[src/rtl/operand_pkg.sv]
// Shared definitions for the operand register sequencing controller.
// Defaults, command encodings and the controller state type.
package operand_pkg;

  localparam int DEF_DATA_WIDTH  = 32;
  localparam int DEF_ADDR_WIDTH  = 4;
  localparam int DEF_MATRIX_SIZE = 16;

  localparam logic OP_LOAD  = 1'b0;
  localparam logic OP_DRAIN = 1'b1;

  typedef enum logic [1:0] {
    ST_IDLE  = 2'd0,
    ST_LOAD  = 2'd1,
    ST_DRAIN = 2'd2,
    ST_DONE  = 2'd3
  } state_e;

endpackage

[src/rtl/operand_skid_fifo.sv]
// Two-entry valid/ready FIFO that absorbs DRAIN read data (word plus last flag)
// so the registered operand read can run ahead of a stalling consumer.
module operand_skid_fifo
  import operand_pkg::*;
#(
  parameter int WIDTH = DEF_DATA_WIDTH + 1
) (
  input  logic             clk_i,
  input  logic             rst_ni,
  input  logic             in_valid_i,
  output logic             in_ready_o,
  input  logic [WIDTH-1:0] in_data_i,
  output logic             out_valid_o,
  input  logic             out_ready_i,
  output logic [WIDTH-1:0] out_data_o
);

  logic [WIDTH-1:0] r_mem [2];
  logic             r_wr_ptr;
  logic             r_rd_ptr;
  logic [1:0]       r_count;
  logic             w_push;
  logic             w_pop;

  assign in_ready_o  = (r_count != 2'd2);
  assign out_valid_o = (r_count != 2'd0);
  assign out_data_o  = r_mem[r_rd_ptr];
  assign w_push      = in_valid_i & in_ready_o;
  assign w_pop       = out_valid_o & out_ready_i;

  // NOTE: sequential state uses non-blocking assignments so every register
  // samples the pre-edge values of its neighbours, independent of block order.
  always_ff @(posedge clk_i or negedge rst_ni) begin
    if (!rst_ni) begin
      r_wr_ptr <= 1'b0;
      r_rd_ptr <= 1'b0;
      r_count  <= 2'd0;
    end else begin
      if (w_push) r_wr_ptr <= ~r_wr_ptr;
      if (w_pop)  r_rd_ptr <= ~r_rd_ptr;
      case ({w_push, w_pop})
        2'b10:   r_count <= r_count + 2'd1;
        2'b01:   r_count <= r_count - 2'd1;
        default: r_count <= r_count;
      endcase
    end
  end

  // NOTE: payload storage is deliberately not reset; out_valid_o (driven by the
  // reset count) qualifies it, and leaving it unreset keeps it plain flops.
  always_ff @(posedge clk_i) begin
    if (w_push) r_mem[r_wr_ptr] <= in_data_i;
  end

endmodule

[src/rtl/operand_reg_ctrl.sv]
// Sequencing controller in front of the 16 x 32-bit operand register: LOAD streams
// input words into consecutive addresses, DRAIN streams them back out.
module operand_reg_ctrl
  import operand_pkg::*;
#(
  parameter int DATA_WIDTH  = DEF_DATA_WIDTH,
  parameter int ADDR_WIDTH  = DEF_ADDR_WIDTH,
  parameter int MATRIX_SIZE = DEF_MATRIX_SIZE
) (
  input  logic                  clk_i,
  input  logic                  rst_ni,
  input  logic                  cmd_valid_i,
  output logic                  cmd_ready_o,
  input  logic                  cmd_op_i,
  input  logic [ADDR_WIDTH-1:0] cmd_base_i,
  input  logic [ADDR_WIDTH:0]   cmd_len_i,
  input  logic                  in_valid_i,
  output logic                  in_ready_o,
  input  logic [DATA_WIDTH-1:0] in_data_i,
  output logic                  out_valid_o,
  input  logic                  out_ready_i,
  output logic [DATA_WIDTH-1:0] out_data_o,
  output logic                  out_last_o,
  output logic                  done_o,
  output logic [ADDR_WIDTH-1:0] mat_addr_o,
  output logic [DATA_WIDTH-1:0] mat_wdata_o,
  output logic                  mat_we_o,
  input  logic [DATA_WIDTH-1:0] mat_rdata_i
);

  localparam logic [ADDR_WIDTH:0]   LEN_MAX  = (ADDR_WIDTH+1)'(MATRIX_SIZE);
  localparam logic [ADDR_WIDTH:0]   LEN_ONE  = (ADDR_WIDTH+1)'(1);
  localparam logic [ADDR_WIDTH:0]   LEN_ZERO = '0;
  localparam logic [ADDR_WIDTH-1:0] ADDR_ONE = ADDR_WIDTH'(1);

  state_e                r_state;
  state_e                w_next_state;
  logic [ADDR_WIDTH-1:0] r_addr;
  logic [ADDR_WIDTH:0]   r_remaining;
  logic                  r_rd_pending;
  logic                  r_rd_last;

  logic [ADDR_WIDTH:0]   w_len;
  logic                  w_cmd_fire;
  logic                  w_load_fire;
  logic                  w_rd_issue;
  logic                  w_fifo_in_ready;
  logic                  w_fifo_out_valid;
  logic [DATA_WIDTH:0]   w_fifo_out_data;
  logic                  w_pop;
  logic [2:0]            w_occupancy;
  logic [2:0]            w_inflight;

  assign w_len       = (cmd_len_i > LEN_MAX) ? LEN_MAX : cmd_len_i;
  assign w_cmd_fire  = (r_state == ST_IDLE) & cmd_valid_i;
  assign w_load_fire = (r_state == ST_LOAD) & in_valid_i;
  assign w_pop       = w_fifo_out_valid & out_ready_i;

  // FIFO occupancy recovered from its handshake flags: 0, 1 or 2 entries.
  assign w_occupancy = {1'b0, ~w_fifo_in_ready, w_fifo_in_ready & w_fifo_out_valid};
  // A word leaving this cycle frees its slot in time for a read issued now,
  // which is what allows one word per cycle with the consumer always ready.
  assign w_inflight  = w_occupancy + {2'b00, r_rd_pending} - {2'b00, w_pop};
  assign w_rd_issue  = (r_state == ST_DRAIN) && (r_remaining != LEN_ZERO) &&
                       (w_inflight < 3'd2);

  assign mat_addr_o  = r_addr;
  assign out_valid_o = w_fifo_out_valid;
  assign out_data_o  = w_fifo_out_data[DATA_WIDTH-1:0];
  assign out_last_o  = w_fifo_out_valid & w_fifo_out_data[DATA_WIDTH];

  always_ff @(posedge clk_i or negedge rst_ni) begin
    if (!rst_ni) r_state <= ST_IDLE;
    else         r_state <= w_next_state;
  end

  // NOTE: every output of this block gets a default first, so no path through
  // the case leaves a signal unassigned and no latch is inferred.
  always_comb begin
    w_next_state = r_state;
    cmd_ready_o  = 1'b0;
    in_ready_o   = 1'b0;
    mat_we_o     = 1'b0;
    mat_wdata_o  = '0;
    done_o       = 1'b0;
    case (r_state)
      ST_IDLE: begin
        cmd_ready_o = 1'b1;
        if (cmd_valid_i) begin
          if (w_len == LEN_ZERO)      w_next_state = ST_DONE;
          else if (cmd_op_i == OP_DRAIN) w_next_state = ST_DRAIN;
          else                        w_next_state = ST_LOAD;
        end
      end
      ST_LOAD: begin
        in_ready_o = 1'b1;
        if (in_valid_i) begin
          mat_we_o    = 1'b1;
          mat_wdata_o = in_data_i;
          if (r_remaining == LEN_ONE) w_next_state = ST_DONE;
        end
      end
      ST_DRAIN: begin
        if ((r_remaining == LEN_ZERO) && !r_rd_pending && !w_fifo_out_valid)
          w_next_state = ST_DONE;
      end
      ST_DONE: begin
        done_o       = 1'b1;
        w_next_state = ST_IDLE;
      end
      default: w_next_state = ST_IDLE;
    endcase
  end

  always_ff @(posedge clk_i or negedge rst_ni) begin
    if (!rst_ni) begin
      r_addr       <= '0;
      r_remaining  <= '0;
      r_rd_pending <= 1'b0;
      r_rd_last    <= 1'b0;
    end else begin
      r_rd_pending <= w_rd_issue;
      if (w_rd_issue) r_rd_last <= (r_remaining == LEN_ONE);
      if (w_cmd_fire) begin
        r_addr      <= cmd_base_i;
        r_remaining <= w_len;
      end else if (w_load_fire || w_rd_issue) begin
        r_addr      <= r_addr + ADDR_ONE;
        r_remaining <= r_remaining - LEN_ONE;
      end
    end
  end

  // Read data arrives the cycle after its address was presented.
  operand_skid_fifo #(
    .WIDTH (DATA_WIDTH + 1)
  ) u_skid_fifo (
    .clk_i       (clk_i),
    .rst_ni      (rst_ni),
    .in_valid_i  (r_rd_pending),
    .in_ready_o  (w_fifo_in_ready),
    .in_data_i   ({r_rd_last, mat_rdata_i}),
    .out_valid_o (w_fifo_out_valid),
    .out_ready_i (out_ready_i),
    .out_data_o  (w_fifo_out_data)
  );

endmodule
[config.mk]
export PLATFORM = asap7
export DESIGN_NAME = operand_reg_ctrl
export DESIGN_NICKNAME = d
export VERILOG_FILES = /design/src/rtl/operand_pkg.sv /design/src/rtl/operand_skid_fifo.sv /design/src/rtl/operand_reg_ctrl.sv
export SDC_FILE = /design/constraint.sdc
export NUM_CORES = 1
export LEC_CHECK = 0
export CAP_MARGIN = 0
export CORE_MARGIN = 1
export CORE_UTILIZATION = 55
export CORNER = BC
export DETAILED_ROUTE_END_ITERATION = 12
export DONT_BUFFER_PORTS = 1
export PLACE_DENSITY = 0.8
export SLEW_MARGIN = 40
export SYNTH_ARGS = -nofsm -noshare
export SYNTH_HDL_FRONTEND = slang
export SYNTH_HIERARCHICAL = 1
export SYNTH_MINIMUM_KEEP_SIZE = 0
export SYNTH_SLANG_ARGS = --single-unit
[constraint.sdc]
# times in ps, capacitances in fF
create_clock -name clk_i -period 535 [get_ports clk_i]
set_input_delay 53.5 -clock clk_i [delete_from_list [all_inputs] [get_ports clk_i]]
set_output_delay 53.5 -clock clk_i [all_outputs]
set_load 2 [all_outputs]
==> impl_metrics.tcl, run 1 <==
set metrics [dict create \
    fin_crit_ps 334 \
    cts.repair.resized 0 \
    hold_viol_final 0 \
    postSynth.asyncResetShare_pct 20.5 \
    num_rows 38 \
    hold_path_end "u_skid_fifo/r_mem[0][16]" \
    synthFlopType "DFFHQNx1" \
    wl_m2_um 403 \
    worst_hold_slack_ps 4.37 \
    finalSetupViolCount 0 \
    hp-start "mat_rdata_i[16]" \
    cts_tree "built" \
    critPathKind "flop to output port" \
    yosysTopAreaCell "DFFHQNx1" \
    initial_core_util_pct 57.0 \
    seq_area_um2 25.7 \
    tns_ps 0 \
    required_ps 482 \
    portBuffers 0 \
    peakVddDrop_uv 7600 \
    num_vias 3973 \
    cts_root_buf "BUFx2" \
    area_growth_pct 8.31 \
    dr_wl_m4_um 124 \
    post-route-util_pct 61.7 \
    yosys-top-cells-area "DFFHQNx1 31%, OA21x2 11%, NAND2x1 11%, DFFASRHQNx1 11%, AND2x2 5.9%" \
    yosys.area.top_type_share_pct 31.4 \
    post-synth-top-count-cell "NAND2x1" \
    drive_above_1_share_pct 34.2 \
    routed_wl_um 1130 \
    num-nets-final 584 \
    cts_buffers 9 \
    die_area_um2 158 \
    r2r-end "r_remaining[3]" \
    yosysWarnings 33 \
    p_leak_nw 38.9 \
    wl_m3_um 495 \
    rsz0062_at_grt "no" \
    finalInstanceArea_um2 66.3 \
    syn-instance-count 483 \
    place_area_um2 62.9 \
    cts_setup_buffers 0 \
    hpwl_um 832 \
    slew_headroom_pct 53.5 \
    end_kind "output port" \
    cp_max_fo 51 \
    holdPathStages 1 \
    ys_seq_area_share_pct 41.9 \
    worstSkewPairLatency_ps 48 \
    multiInputGateArea_um2 30.2 \
    slew_violations 0 \
    outcome "completed" \
    synth_cell_types 34 \
    io-pin-count 153 \
    grt_pass1_vias 3697 \
    clk_pin_slew_ps 30 \
    worstRegToRegCells 6 \
    grt_overflow_total 0 \
    cp.arrival_ps 280 \
    worstMarginPinSlew_ps 149 \
    ys_seq_elements 83 \
    regToRegStartpoint "u_skid_fifo/r_count[0]" \
    gp_congestion 0.544 \
    diodes 0 \
    syn_avg_cell_area_um2 0.127 \
    max_cap_viol_count 0 \
    powerDensity_nw_per_um2 21100 \
    cts.sinks 83 \
    max_freq_mhz 3000 \
    routedWlPerCell_um 1.92 \
    cts_htree_levels 3 \
    min_period_over_period_pct 62.4 \
    r2r_slack_ps 298 \
    die_h_um 12.6 \
    hold_path.class "input pin to flop" \
    core_area_um2 107 \
    worst_setup_path_start_kind "flop" \
    globalRouteTotalUtil_pct 8.37 \
    die_w_um 12.6 \
    drtPass1Iterations 3 \
    clock_path_buffers 2 \
    synth_common_cells "75 x NAND2x1, 67 x OA21x2, 66 x DFFHQNx1" \
    final_antenna_net_count 0 \
    highest_layer "M5" \
    mappedNetlistArea_um2 61.3 \
    routed_via_density 6.79 \
    cts_hold_buffers 1 \
    fillers 541 \
    grt_max_degree 52 \
    drt_iter0_drc 92 \
    drc 0 \
    clock_skew_ps 3.65 \
    grt_pass1_wl_um 1740 \
]
-- cells by family (layout without fill, tap and decap cells) --
| family | after synthesis | after routing | synth area share, % |
|---|---|---|---|
| AO/OA/AOI/OAI | 142 | 142 | 24.3 |
| XOR/XNOR | 1 | 1 | 0.262 |
| buffers and inverters | 85 | 96 | 8.55 |
| flip-flops | 83 | 83 | 41.9 |
| other | 2 | 17 | 0.143 |
| AND/OR/NAND/NOR | 170 | 170 | 24.8 |
-- stage by stage --
step | setup slack (ps) | power, mW | std cells
after global routing | 192 | 1.45 | 585
after global placement | 271 | 1.22 | 546
after floorplan | 338 | 1.20 | 498
after detailed placement | 269 | 1.24 | 551
after CTS | 211 | 1.40 | 567
final | 201 | 1.40 | 585
-- per-layer routing --
metal  global-route usage, %  vias to the layer above
M4                      4.81                      134
M2                      16.9                     1990
M6                         0                        0
M3                      14.4                      266
M5                      5.78                        0
M1                         -                     1583
M7                         0                        -
-- registers in the layout, indices dropped and copies added, names as in the netlist --
| register | count |
|---|---|
| u_skid_fifo/r_wr_ptr | 1 |
| r_rd_last | 1 |
| r_state | 2 |
| u_skid_fifo/r_rd_ptr | 1 |
| r_rd_pending | 1 |
| mat_addr_o | 4 |
| r_remaining | 5 |
| u_skid_fifo/r_mem | 66 |
| u_skid_fifo/r_count | 2 |
-- power breakdown --
part	internal [mW]	total (mW)	switching (mW)
Sequential	0.438	0.547	0.109
Combinational	0.358	0.689	0.331
Clock	0.0774	0.162	0.0841
Total	0.873	1.40	0.524
-- worst max path at each step --
stage                         startpoint               to  slack (ps)  cells past startpoint
floorplan                     r_state[0]  mat_wdata_o[22]         338                      4
detailed placement  u_skid_fifo/r_rd_ptr       out_last_o         269                      4
finish              u_skid_fifo/r_rd_ptr       out_last_o         201                      4
CTS                 u_skid_fifo/r_rd_ptr       out_last_o         211                      4
global route        u_skid_fifo/r_rd_ptr       out_last_o         192                      4
global placement    u_skid_fifo/r_rd_ptr       out_last_o         271                      4
-- critical path, stage by stage (launching register included) --
cell and delay, ps:
DFFASRHQNx1 87, BUFx3 53, NAND2x1 28, OA21x2 19, AND2x2 17
-- layout by cell type (no fill, tap or decap), types with 2 or more instances in the layout --
cell type,count
AO21x2,10
OAI21x1,2
TIEHIx1,17
AOI21x1,4
AO22x1,5
AO211x2,2
NAND2x1,75
OR3x1,4
NOR2x1,36
DFFASRHQNx1,17
OA21x2,67
DFFHQNx1,66
AO221x1,2
AO32x1,5
AND2x2,41
INVx2,3
AO21x1,37
BUFx12,2
OR2x2,3
OA211x2,4
AOI22x1,2
BUFx2,28
INVx1,53
AND3x1,7
BUFx16f,3
-- cell type report --
cell class | instances | share of cell area, %
clock buffers | 12 | 2.35
clock inverters | 3 | 0.747
inverters | 56 | 3.76
multi-input cells | 313 | 45.6
flip-flops and latches | 83 | 38.7
well taps | 76 | 3.34
tie cells | 17 | 1.12
repair buffers | 25 | 4.37
(Power assumes the default switching activity.)
==> inputs of run 2 (changes only) <==
PLACE_DENSITY = 0.83   (was 0.8)
clock period = 270 ps   (was 535 ps; I/O delays follow)
==> impl_metrics.tcl, run 2 (synthesis results as in run 1) <==
set metrics [dict create \
    regMostFlops "u_skid_fifo/r_mem" \
    grt_pass1_wl_um 2060 \
    max_cap_viol_count 0 \
    worstSkewPairLatency_ps 50 \
    drive_above_1_share_pct 48.2 \
    num-nets-final 721 \
    cp_max_fo 13 \
    initial_core_util_pct 57.0 \
    cts_tree "built" \
    worst_setup_path_start_kind "flop" \
    drc 0 \
    end_kind "flop" \
    diodes 0 \
    clock_path_buffers 2 \
    die_w_um 12.6 \
    grt_max_degree 49 \
    fillers 476 \
    rsz0062_at_grt "no" \
    layout_commonest_cell "BUFx2" \
    finalSetupViolCount 0 \
    grt_pass1_vias 4459 \
    slew_violations 0 \
    portBuffers 0 \
    setup_slack_ps 26.1 \
    gp_congestion 0.598 \
    cts_root_buf "BUFx2" \
    tns_ps 0 \
    routedWlPerCell_um 1.92 \
    hpwl_um 906 \
    final_antenna_net_count 0 \
    worst_hold_slack_ps 3.62 \
    min_period_over_period_pct 90.3 \
    largest_reg_flops 66 \
    worstMarginPinSlew_ps 138 \
    io-pin-count 153 \
    area_growth_pct 23.6 \
    powerDensity_nw_per_um2 39300 \
    cts.repair.resized 0 \
    peakVddDrop_uv 18900 \
    num_vias 4811 \
    cp.arrival_ps 282 \
    drtPass1Iterations 4 \
    clock_skew_ps 5.24 \
    cts_buffers 9 \
    fin_crit_ps 244 \
    slew_headroom_pct 57.0 \
    required_ps 308 \
    outcome "completed" \
    routed_wl_um 1390 \
    grt_overflow_total 0 \
    finalInstanceArea_um2 75.7 \
    core_area_um2 107 \
    num_rows 38 \
    drt_iter0_drc 85 \
    p_leak_nw 43.7 \
    p_total_mw 2.97 \
    clk_pin_slew_ps 34 \
    dp_slack_ps 45.6 \
    die_area_um2 158 \
    hold_viol_final 0 \
    dp.cells 554 \
    final_cells 723 \
    cts_htree_levels 3 \
    routed_via_density 6.65 \
    die_h_um 12.6 \
    max_freq_mhz 4100 \
    cts.sinks 83 \
    globalRouteTotalUtil_pct 9.91 \
    critPathKind "flop to flop" \
    place_area_um2 62.3 \
    hold_path.class "input pin to flop" \
    final_cell_mix "162 x BUFx2, 75 x NAND2x1, 67 x OA21x2, 66 x DFFHQNx1, 53 x INVx1" \
    post-route-util_pct 70.4 \
]
## run 2: timing repair
action / CTS / global route
setup buffers: 0 / 0
hold endpoints to repair: 95 / 38
hold buffers: 115 / 38
## run 2: worst paths after layout
kind	start	end	slack [ps]	cells after the start
max	u_skid_fifo/r_count[0]	mat_addr_o[0]	26	7
max in group asynchronous	rst_ni	r_state[0]	238	4
min in group asynchronous	rst_ni	mat_addr_o[3]	12	4
min reg2reg	u_skid_fifo/r_mem[1][15]	u_skid_fifo/r_mem[1][15]	46	2
min	cmd_base_i[0]	mat_addr_o[0]	4	3
max reg2reg	u_skid_fifo/r_count[0]	mat_addr_o[0]	26	7
## run 2: power by group
group          leakage, nW  internal, mW  total, mW  switching (mW)
sequential            12.0         0.868       1.07           0.204
combinational         30.1         0.819       1.56           0.743
clock                 1.65         0.159      0.339           0.180
total                 43.7          1.85       2.97            1.13
## run 2: layout make-up
| class | count | area, um^2 | share of cell area, % |
|---|---|---|---|
| inverters | 56 | 2.49 | 3.29 |
| clock inverters | 4 | 0.642 | 0.847 |
| clock buffers | 12 | 1.56 | 2.06 |
| multi-input cells | 313 | 30.2 | 39.9 |
| tie cells | 17 | 0.744 | 0.982 |
| flip-flops and latches | 83 | 25.7 | 33.9 |
| repair buffers | 162 | 12.1 | 16.0 |
| well taps | 76 | 2.22 | 2.93 |
## run 2: worst max-delay path, stage by stage, from the launching register on
cell	delay, ps
DFFASRHQNx1	66
NAND2x1	34
AOI21x1	12
OR2x2	18
AO211x2	29
NAND2x1	33
AO221x1	24
BUFx2	14
## run 2: layer usage
metal	GRT usage (%)	wire, um	up-vias
M2	19.3	448	2453
M4	4.17	147	135
M6	1.49	20	6
M1	-	-	1858
M7	0	0	-
M5	5.34	101	14
M3	19.2	674	345
==> inputs of run 3 (changes only) <==
ABC_AREA = 1   (was default)
CORE_UTILIZATION = 58   (was 55)
PLACE_DENSITY = 0.86   (was 0.83)
==> impl_metrics.tcl, run 3 <==
set metrics [dict create \
    cp_max_fo 34 \
    routed_via_density 6.78 \
    cts_tree "built" \
    peakVddDrop_uv 11500 \
    powerDensity_nw_per_um2 39000 \
    fin_crit_ps 237 \
    final_antenna_net_count 0 \
    largest_reg_flops 66 \
    portBuffers 0 \
    cp.arrival_ps 210 \
    cts_root_buf "BUFx4" \
    setup_slack_ps 32.8 \
    cts.sinks 83 \
    critPathKind "flop to output port" \
    p_leak_nw 51.9 \
    initial_core_util_pct 59.9 \
    postSynth.asyncResetShare_pct 20.5 \
    holdPathStages 4 \
    finalSetupViolCount 0 \
    synthFlopType "DFFHQNx1" \
    rsz0062_at_grt "no" \
    min_period_over_period_pct 87.8 \
    place_area_um2 79.0 \
    drtPass1Iterations 4 \
    layout_commonest_cell "BUFx2" \
    syn_avg_cell_area_um2 0.125 \
    tns_ps 0 \
    drc 0 \
    io-pin-count 153 \
    grt_pass1_wl_um 2490 \
    num-nets-final 811 \
    cts_buffers 9 \
    worstRegToRegCells 6 \
    worstMarginPinSlew_ps 154 \
    slew_headroom_pct 52.0 \
    final_cell_mix "114 x BUFx2, 89 x NAND2x1, 87 x INVx1, 84 x OAI21x1, 68 x NAND3x1" \
    drt_iter0_drc 92 \
    num_rows 42 \
    outcome "completed" \
    post-route-util_pct 68.6 \
    globalRouteTotalUtil_pct 10.4 \
    post-synth-top-count-cell "NAND2x1" \
    diodes 0 \
    die_area_um2 186 \
    cts.repair.resized 0 \
    dp_slack_ps 52.3 \
    worst_setup_path_start_kind "flop" \
    max_freq_mhz 4220 \
    fillers 591 \
    die_w_um 13.6 \
    grt_overflow_total 0 \
    ys_seq_area_share_pct 32.7 \
    clk_pin_slew_ps 19 \
    cts_htree_levels 3 \
    gp_congestion 0.590 \
    yosysTopAreaCell "DFFHQNx1" \
    drive_above_1_share_pct 23.2 \
    syn-instance-count 628 \
    required_ps 243 \
    routedWlPerCell_um 1.88 \
    worst_hold_slack_ps 2.41 \
    regMostFlops "u_skid_fifo/r_mem" \
    p_total_mw 3.51 \
    ys_seq_elements 83 \
    yosys.area.top_type_share_pct 24.5 \
    area_growth_pct 14.6 \
    finalInstanceArea_um2 89.9 \
    worstSkewPairLatency_ps 47 \
    yosysWarnings 33 \
    yosys-top-cells-area "DFFHQNx1 25%, NAND3x1 14%, OAI21x1 12%, NAND2x1 9.9%, DFFASRHQNx1 8.2%" \
    final_cells 821 \
    synth_common_cells "89 x NAND2x1, 88 x INVx1, 84 x OAI21x1" \
    hold_viol_final 0 \
    hpwl_um 1010 \
    end_kind "output port" \
    num_vias 5564 \
    grt_max_degree 68 \
    synth_cell_types 26 \
    dp.cells 691 \
    hold_path.class "input pin to flop" \
    mappedNetlistArea_um2 78.5 \
    max_cap_viol_count 0 \
    routed_wl_um 1540 \
    grt_pass1_vias 5412 \
    core_area_um2 131 \
    clock_skew_ps 3.15 \
    clock_path_buffers 2 \
    die_h_um 13.6 \
    slew_violations 0 \
]
-- run 3: cell types whose count changed after synthesis, moves of 10 or more --
cell / change
INVx1: +35
AO21x2: -10
AND2x2: -36
NAND3x1: +68
OAI21x1: +82
NAND2x1: +14
NOR2x1: +18
BUFx2: +12
AND3x1: +29
OA21x2: -64
-- run 3: path summary, 6_finish.rpt --
kind                                                from                  endpoint  slack [ps]
worst max register to register    u_skid_fifo/r_count[0]   u_skid_fifo/r_mem[1][6]          45
max in group asynchronous                         rst_ni              r_rd_pending         246
min in group asynchronous                         rst_ni                r_state[1]           7
worst max-delay path                          r_state[1]           mat_wdata_o[22]          33
worst min-delay path                         out_ready_i    u_skid_fifo/r_count[1]           2
worst min register to register  u_skid_fifo/r_mem[0][15]  u_skid_fifo/r_mem[0][15]          42
-- run 3: final cells by class --
cell class	instances	area [um^2]	share of cell area (%)
Multi-Input combinational cell	405	44.5	49.5
Sequential cell	83	25.7	28.6
Timing Repair Buffer	124	9.96	11.1
Inverter	92	4.17	4.64
Tap cell	84	2.45	2.72
Clock buffer	15	2.33	2.59
Tie cell	17	0.744	0.827
Clock inverter	1	0.0729	0.0811
-- run 3: repair_timing --
action	4_1_cts	5_1_grt
endpoints found under the setup margin	0	0
hold buffers	113	0
setup buffers	0	0
hold endpoints to repair	93	0
-- run 3: cells by family after synthesis --
| group | Yosys count | share of synthesized area, % |
|---|---|---|
| XOR/XNOR | 9 | 1.84 |
| AND/OR/NAND/NOR | 262 | 36.2 |
| buffers and inverters | 138 | 10.4 |
| other | 2 | 0.111 |
| AO/OA/AOI/OAI | 134 | 18.7 |
| flip-flops | 83 | 32.7 |
-- run 3: metal layers --
| layer | up-vias | global-route usage (%) | routed length [um] |
|---|---|---|---|
| M1 | 2180 | - | - |
| M2 | 2945 | 21.1 | 521 |
| M3 | 367 | 21.3 | 758 |
| M4 | 70 | 4.46 | 193 |
| M5 | 2 | 3.72 | 66 |
| M6 | 0 | 0 | 0 |
| M7 | - | 0 | 0 |
-- run 3: critical path: stages, from the launching register on --
cell	delay (ps)
DFFASRHQNx1	64
INVx2	12
NOR2x2	10
BUFx3	34
AND3x1	33
-- run 3: report_power, final --
group | switching, mW | internal [mW]
combinational | 1.34 | 0.730
clock | 0.166 | 0.227
sequential | 0.160 | 0.893
